## config.mk

```make
export PLATFORM = ihp-sg13g2
export DESIGN_NAME = mem_arbiter
export DESIGN_NICKNAME = d
export VERILOG_FILES = /design/src/rtl/mem_arb_pkg.sv /design/src/rtl/mem_arb_sel.sv /design/src/rtl/mem_arbiter.sv
export SDC_FILE = /design/constraint.sdc
export NUM_CORES = 1
export LEC_CHECK = 0
export ABC_AREA = 1
export BUFFER_PORTS_ARGS = -buffer_cell sg13g2_buf_2
export CORE_ASPECT_RATIO = 1.1
export CORE_MARGIN = 25
export CORE_UTILIZATION = 35
export CTS_CLUSTER_SIZE = 5
export DETAILED_ROUTE_END_ITERATION = 8
export PLACE_DENSITY = 0.66
export SLEW_MARGIN = 20
export SYNTH_ARGS = -nofsm -noshare
export SYNTH_HDL_FRONTEND = slang
export SYNTH_SLANG_ARGS = --single-unit
```

## constraint.sdc

```tcl
create_clock -name clk -period 1.4 [get_ports clk]
set_clock_uncertainty 0.15 [all_clocks]
set_input_delay 0.28 -clock clk [delete_from_list [all_inputs] [get_ports clk]]
set_output_delay 0.28 -clock clk [all_outputs]
set_load 0.03 [all_outputs]
```

## src/rtl/mem_arb_pkg.sv

```systemverilog
// Shared types and defaults for the IF/LS memory arbiter.
package mem_arb_pkg;

  typedef enum logic [1:0] {
    ST_IDLE = 2'd0,
    ST_CMD  = 2'd1,
    ST_WAIT = 2'd2,
    ST_RSP  = 2'd3
  } state_t;

  typedef enum logic {
    GNT_IF = 1'b0,
    GNT_LS = 1'b1
  } gnt_t;

  localparam int unsigned DEF_RAM_LAT    = 1;
  localparam int unsigned DEF_STARVE_MAX = 4;

endpackage

```

## src/rtl/mem_arb_sel.sv

```systemverilog
// Fixed-priority LS/IF select with a starvation guard that forces IF
// after STARVE_MAX consecutive contested LS grants.
module mem_arb_sel
  import mem_arb_pkg::*;
#(
  parameter int unsigned STARVE_MAX = DEF_STARVE_MAX
) (
  input  logic clk,
  input  logic rst,
  input  logic idle,
  input  logic if_valid,
  input  logic ls_valid,
  output gnt_t gnt,
  output logic if_ready,
  output logic ls_ready
);

  localparam int unsigned    CW      = $clog2(STARVE_MAX + 1);
  localparam logic [CW-1:0]  CNT_MAX = CW'(STARVE_MAX);

  logic [CW-1:0] starve_cnt;

  // Priority select: LS unless IF has waited through STARVE_MAX LS grants.
  always_comb begin
    gnt = GNT_IF;
    if (ls_valid && (!if_valid || (starve_cnt < CNT_MAX))) begin
      gnt = GNT_LS;
    end
    if_ready = idle && if_valid && (gnt == GNT_IF);
    ls_ready = idle && ls_valid && (gnt == GNT_LS);
  end

  // Count contested LS grants; clear on IF grant or when IF is not waiting.
  always_ff @(posedge clk or negedge rst) begin
    if (!rst) begin
      starve_cnt <= '0;
    end else if (idle) begin
      if (ls_ready && if_valid) begin
        if (starve_cnt != CNT_MAX) starve_cnt <= starve_cnt + CW'(1);
      end else if (if_ready || !if_valid) begin
        starve_cnt <= '0;
      end
    end
  end

endmodule

```

## src/rtl/mem_arbiter.sv

```systemverilog
// Two-port arbiter sequencing one single-port RAM transaction at a time.
module mem_arbiter
  import mem_arb_pkg::*;
#(
  parameter int unsigned ADDR_W     = 32,
  parameter int unsigned DATA_W     = 32,
  parameter int unsigned RAM_AW     = 12,
  parameter int unsigned RAM_LAT    = DEF_RAM_LAT,
  parameter int unsigned STARVE_MAX = DEF_STARVE_MAX
) (
  input  logic                clk,
  input  logic                rst,
  input  logic                if_req_valid,
  output logic                if_req_ready,
  input  logic [ADDR_W-1:0]   if_addr,
  output logic                if_rsp_valid,
  output logic [DATA_W-1:0]   if_rsp_data,
  input  logic                ls_req_valid,
  output logic                ls_req_ready,
  input  logic                ls_we,
  input  logic [ADDR_W-1:0]   ls_addr,
  input  logic [DATA_W-1:0]   ls_wdata,
  input  logic [DATA_W/8-1:0] ls_wstrb,
  output logic                ls_rsp_valid,
  output logic [DATA_W-1:0]   ls_rsp_data,
  output logic                ram_en,
  output logic [DATA_W/8-1:0] ram_we,
  output logic [RAM_AW-1:0]   ram_addr,
  output logic [DATA_W-1:0]   ram_wdata,
  input  logic [DATA_W-1:0]   ram_rdata
);

  localparam int unsigned   LW       = (RAM_LAT > 1) ? $clog2(RAM_LAT) : 1;
  localparam logic [LW-1:0] LAT_LAST = LW'(RAM_LAT - 1);

  state_t        state, state_next;
  gnt_t          gnt, owner;
  logic          idle, fire, is_store, wait_done;
  logic [LW-1:0] lat_cnt;

  // Byte offset and address bits above the RAM depth are dropped on purpose.
  logic addr_unused;
  assign addr_unused = ^{if_addr[ADDR_W-1:RAM_AW+2], if_addr[1:0],
                         ls_addr[ADDR_W-1:RAM_AW+2], ls_addr[1:0]};

  assign idle      = (state == ST_IDLE);
  assign fire      = if_req_ready | ls_req_ready;
  assign wait_done = (lat_cnt == LAT_LAST);

  mem_arb_sel #(
    .STARVE_MAX(STARVE_MAX)
  ) u_sel (
    .clk     (clk),
    .rst     (rst),
    .idle    (idle),
    .if_valid(if_req_valid),
    .ls_valid(ls_req_valid),
    .gnt     (gnt),
    .if_ready(if_req_ready),
    .ls_ready(ls_req_ready)
  );

  // State register.
  always_ff @(posedge clk or negedge rst) begin
    if (!rst) state <= ST_IDLE;
    else      state <= state_next;
  end

  // Next-state: IDLE -> CMD -> WAIT (RAM_LAT cycles) -> RSP -> IDLE.
  always_comb begin
    state_next = state;
    case (state)
      ST_IDLE: if (fire) state_next = ST_CMD;
      ST_CMD:  state_next = ST_WAIT;
      ST_WAIT: if (wait_done) state_next = ST_RSP;
      ST_RSP:  state_next = ST_IDLE;
      default: state_next = ST_IDLE;
    endcase
  end

  // Registered RAM command, latency counter and response capture.
  always_ff @(posedge clk or negedge rst) begin
    if (!rst) begin
      owner        <= GNT_IF;
      is_store     <= 1'b0;
      lat_cnt      <= '0;
      ram_en       <= 1'b0;
      ram_we       <= '0;
      ram_addr     <= '0;
      ram_wdata    <= '0;
      if_rsp_valid <= 1'b0;
      if_rsp_data  <= '0;
      ls_rsp_valid <= 1'b0;
      ls_rsp_data  <= '0;
    end else begin
      ram_en       <= 1'b0;
      if_rsp_valid <= 1'b0;
      ls_rsp_valid <= 1'b0;
      case (state)
        ST_IDLE: begin
          if (fire) begin
            owner  <= gnt;
            ram_en <= 1'b1;
            if (gnt == GNT_LS) begin
              is_store  <= ls_we;
              ram_addr  <= ls_addr[RAM_AW+1:2];
              ram_we    <= ls_we ? ls_wstrb : '0;
              ram_wdata <= ls_we ? ls_wdata : '0;
            end else begin
              is_store  <= 1'b0;
              ram_addr  <= if_addr[RAM_AW+1:2];
              ram_we    <= '0;
              ram_wdata <= '0;
            end
          end
        end
        ST_CMD: begin
          ram_we  <= '0;
          lat_cnt <= '0;
        end
        ST_WAIT: begin
          lat_cnt <= lat_cnt + LW'(1);
          if (wait_done) begin
            if (owner == GNT_LS) begin
              ls_rsp_valid <= 1'b1;
              ls_rsp_data  <= is_store ? '0 : ram_rdata;
            end else begin
              if_rsp_valid <= 1'b1;
              if_rsp_data  <= ram_rdata;
            end
          end
        end
        default: ;
      endcase
    end
  end

endmodule

```

==> flow_summary.yaml <==
outcome:
  status: "finished, violations left"
  violations: "fanout limit"
sta:
  worst_pin_slew_ns: 0.282
  fin_ws_ns: 0.0108
  relSlewSlack_pct: 88.8
  setup_viol: 0
  slew_violations: 0
  finalHoldViolCount: 0
  holdWs_ns: 0.0210
  fin_crit_sh_pct: 99.2
  drv_fanout: 1
  fmax_mhz: 720
  setup_tns_ns: 0
  min_period_ns: 1.39
logic_synthesis:
  yosys_register_bits: 123
  synthTopCellsByCount: "dfrbpq_1 (123), inv_1 (119), o21ai_1 (114)"
  syn_nets: 720
  yosys_warnings: 1
  avgSynthCellArea_um2: 16.9
  ys.flop_type: "dfrbpq_1"
  ys_types: 19
  ys_seq_area_share_pct: 61.0
  synthMostInstantiatedCell: "dfrbpq_1"
  synth.cell_area_um2: 9880
  yosysTopAreaCellShare_pct: 61.0
  syn_inst: 583
  synth_top_area_cell: "dfrbpq_1"
  synthTopCellsByArea: "dfrbpq_1 (61%), o21ai_1 (10%), nand2_1 (7.5%)"
placement:
  dp_slack_ns: 0.0608
  finalWeightedCongestion: 0.560
  dpl.cell_count: 841
  hpwl_um: 19700
  port_buffers: 213
power_and_ir_drop:
  seqPwrFrac_pct: 43.0
  ir_worst_vdd_v: 0.0201
  clkPwrFrac_pct: 27.5
  power_density_nw_per_um2: 1160
  p_comb_share_pct: 29.6
  p_int_mw: 12.1
  netSwitchingFraction_pct: 29.7
  switching_power_mw: 5.10
  p_leak_nw: 944
die:
  die_x_um: 210
  nWellTaps: 0
  initial_utilization_pct: 35.6
  dieArea_um2: 47500
  row_count: 46
  core_um2: 27700
  io_pins: 254
  die_y_um: 226
setup_path:
  critical_path.top_delay_family: "simple AND/OR/NAND/NOR gates"
  slowest_delay_ns: 0.20
  critPathMaxFanout: 4
  slowest_stage: "dfrbpq_2"
  cpMostUsedCell: "nor2_2"
  path_buf_inv: 1
  end_kind: "output port"
  worstSetupPathType: "reg -> out"
  arrival_ns: 0.96
  crit_chain: "nor2_2 > nand2_2 > nor2_2 > buf_8"
  startpoint_type: "register"
  worst_ep_required_time_ns: 0.97
route:
  wl_per_cell_um: 27.1
  drt_iter0_markers: 261
  wl_metal4_um: 384
  wl_metal2_um: 13600
  dr_wl_metal3_um: 12500
  vias_per_cell: 5.32
  ant_nets: 0
  first_pass_iters: 4
  vias: 5197
  wl_um: 26500
  remaining_drc_errors: 0
layout:
  fin_cells: 976
  nets: 1110
  drive_above_1_share_pct: 31.6
  diodes: 0
  area_delta_synth_final_pct: 50.5
  fillers: 1470
  utilization_pct: 53.6
clock_network:
  cts_tree: "done"
  cts.htree.levels: 5
  clk_transition_reported_paths_ns: 0.02
  clk_path_buf_depth: 3
  clk_latency_ns: 0.37
  cts_sinks: 123
  root_buffer: "buf_8"
  numCtsBuffers: 49
global_route:
  grt_overflow: 0
  grt_max_degree: 17
  grt_pass1_wl_um: 39500
  antenna_found_initial: 0
  grt_pass1_vias: 5514
  track_usage_pct: 7.39
min_path:
  holdCritPathClass: "in -> reg"
flow_run:
  cap_violations: 0
==> kinds of logic (layout without fill, tap and decap cells) <==
kind of cell	count (synthesis)	after routing	synth area share, %
simple gates	181	181	15.4
buf+inv	162	555	12.7
flops	123	123	61.0
compound gates	115	115	10.6
xor+xnor	2	2	0.294
==> what timing repair did <==
| item | in CTS | in global routing |
|---|---|---|
| endpoints found under the hold margin | 105 | 0 |
| endpoints found under the setup margin | 2 | 9 |
| gates resized for setup | 6 | 6 |
| pin swaps | 1 | 5 |
| setup buffers | 2 | 5 |
| hold buffers | 75 | 0 |
==> path summary, 6_finish.rpt <==
path,startpoint,endpoint,slack [ns],depth (start not counted)
worst max register to register,state[1]$_DFFE_PN0P_,ram_wdata[9]$_DFFE_PN0P_,0.13,7
worst min-delay path,if_addr[13],ram_addr[11]$_DFFE_PN0P_,0.02,5
max in group asynchronous,rst,ls_rsp_data[27]$_DFFE_PN0P_,0.64,3
worst max-delay path,state[1]$_DFFE_PN0P_,if_req_ready,0.01,4
worst min register to register,ram_we[2]$_DFFE_PN0P_,ram_we[2]$_DFFE_PN0P_,0.13,2
min in group asynchronous,rst,if_rsp_data[7]$_DFFE_PN0P_,0.13,2
==> worst register-to-register path, stage delays in order, from the launching register on <==
cell and delay (ns):
dfrbpq_2 0.20, nor2_2 0.12, buf_1 0.10, buf_1 0.14
buf_2 0.16, buf_2 0.13, nand3_1 0.09, o21ai_1 0.05
==> power groups by stage <==
stage | combinational, mW | sequential [mW] | clock, mW
after floorplan | 1.80 | 8.62 | 0
after global placement | 4.86 | 7.38 | 0
after detailed placement | 4.93 | 7.40 | 0
after CTS | 5.08 | 7.39 | 4.77
after global routing | 5.56 | 7.51 | 4.95
final | 5.09 | 7.39 | 4.72
==> per-stage QoR <==
step / power (mW) / cell area [µm²]
after detailed placement: 12.3 / 12000
after global placement: 12.2 / 12000
after CTS: 17.2 / 14800
after global routing: 18.0 / 14900
final: 17.2 / 14900
after floorplan: 10.4 / 9880
==> per-layer routing <==
metal | GRT usage [%] | share of wire [%] | up-vias
Metal1 | - | - | 2728
Metal2 | 17.6 | 51 | 2396
Metal4 | 0.0183 | 1.4 | 0
Metal3 | 12.5 | 47 | 73
Metal5 | 0 | 0 | -
==> layout by cell type, fill, tap and decap left out, types with 2 or more instances in the layout <==
master and n:
buf_1 61, o21ai_1 114, dlygate4sd3_1 75, nand2_2 5
buf_8 42, dfrbpq_2 3, xor2_1 2, buf_16 16
buf_2 232, inv_4 3, nand2_1 100, nor2b_1 5
nand4_1 32, nor2_2 4, dfrbpq_1 120, nand3_1 33
inv_1 124
==> layout make-up <==
cell class | instances | area (µm²) | area share [%]
clock buffers | 49 | 1500 | 10.1
clock inverters | 5 | 27.2 | 0.183
inverters | 123 | 688 | 4.63
multi-input cells | 298 | 2610 | 17.6
flip-flops and latches | 123 | 6030 | 40.6
repair buffers | 378 | 4000 | 26.9
==> state kept, by name (all words and copies together) (netlist names) <==
name and count:
u_sel.starve_cnt 3, ram_en 1, lat_cnt 1, ram_wdata 32, ram_addr 12, owner 1
state 2, ls_rsp_data 32, is_store 1, if_rsp_valid 1, ls_rsp_valid 1, if_rsp_data 32
ram_we 4
Note: power is estimated with default switching activity, not from simulation.
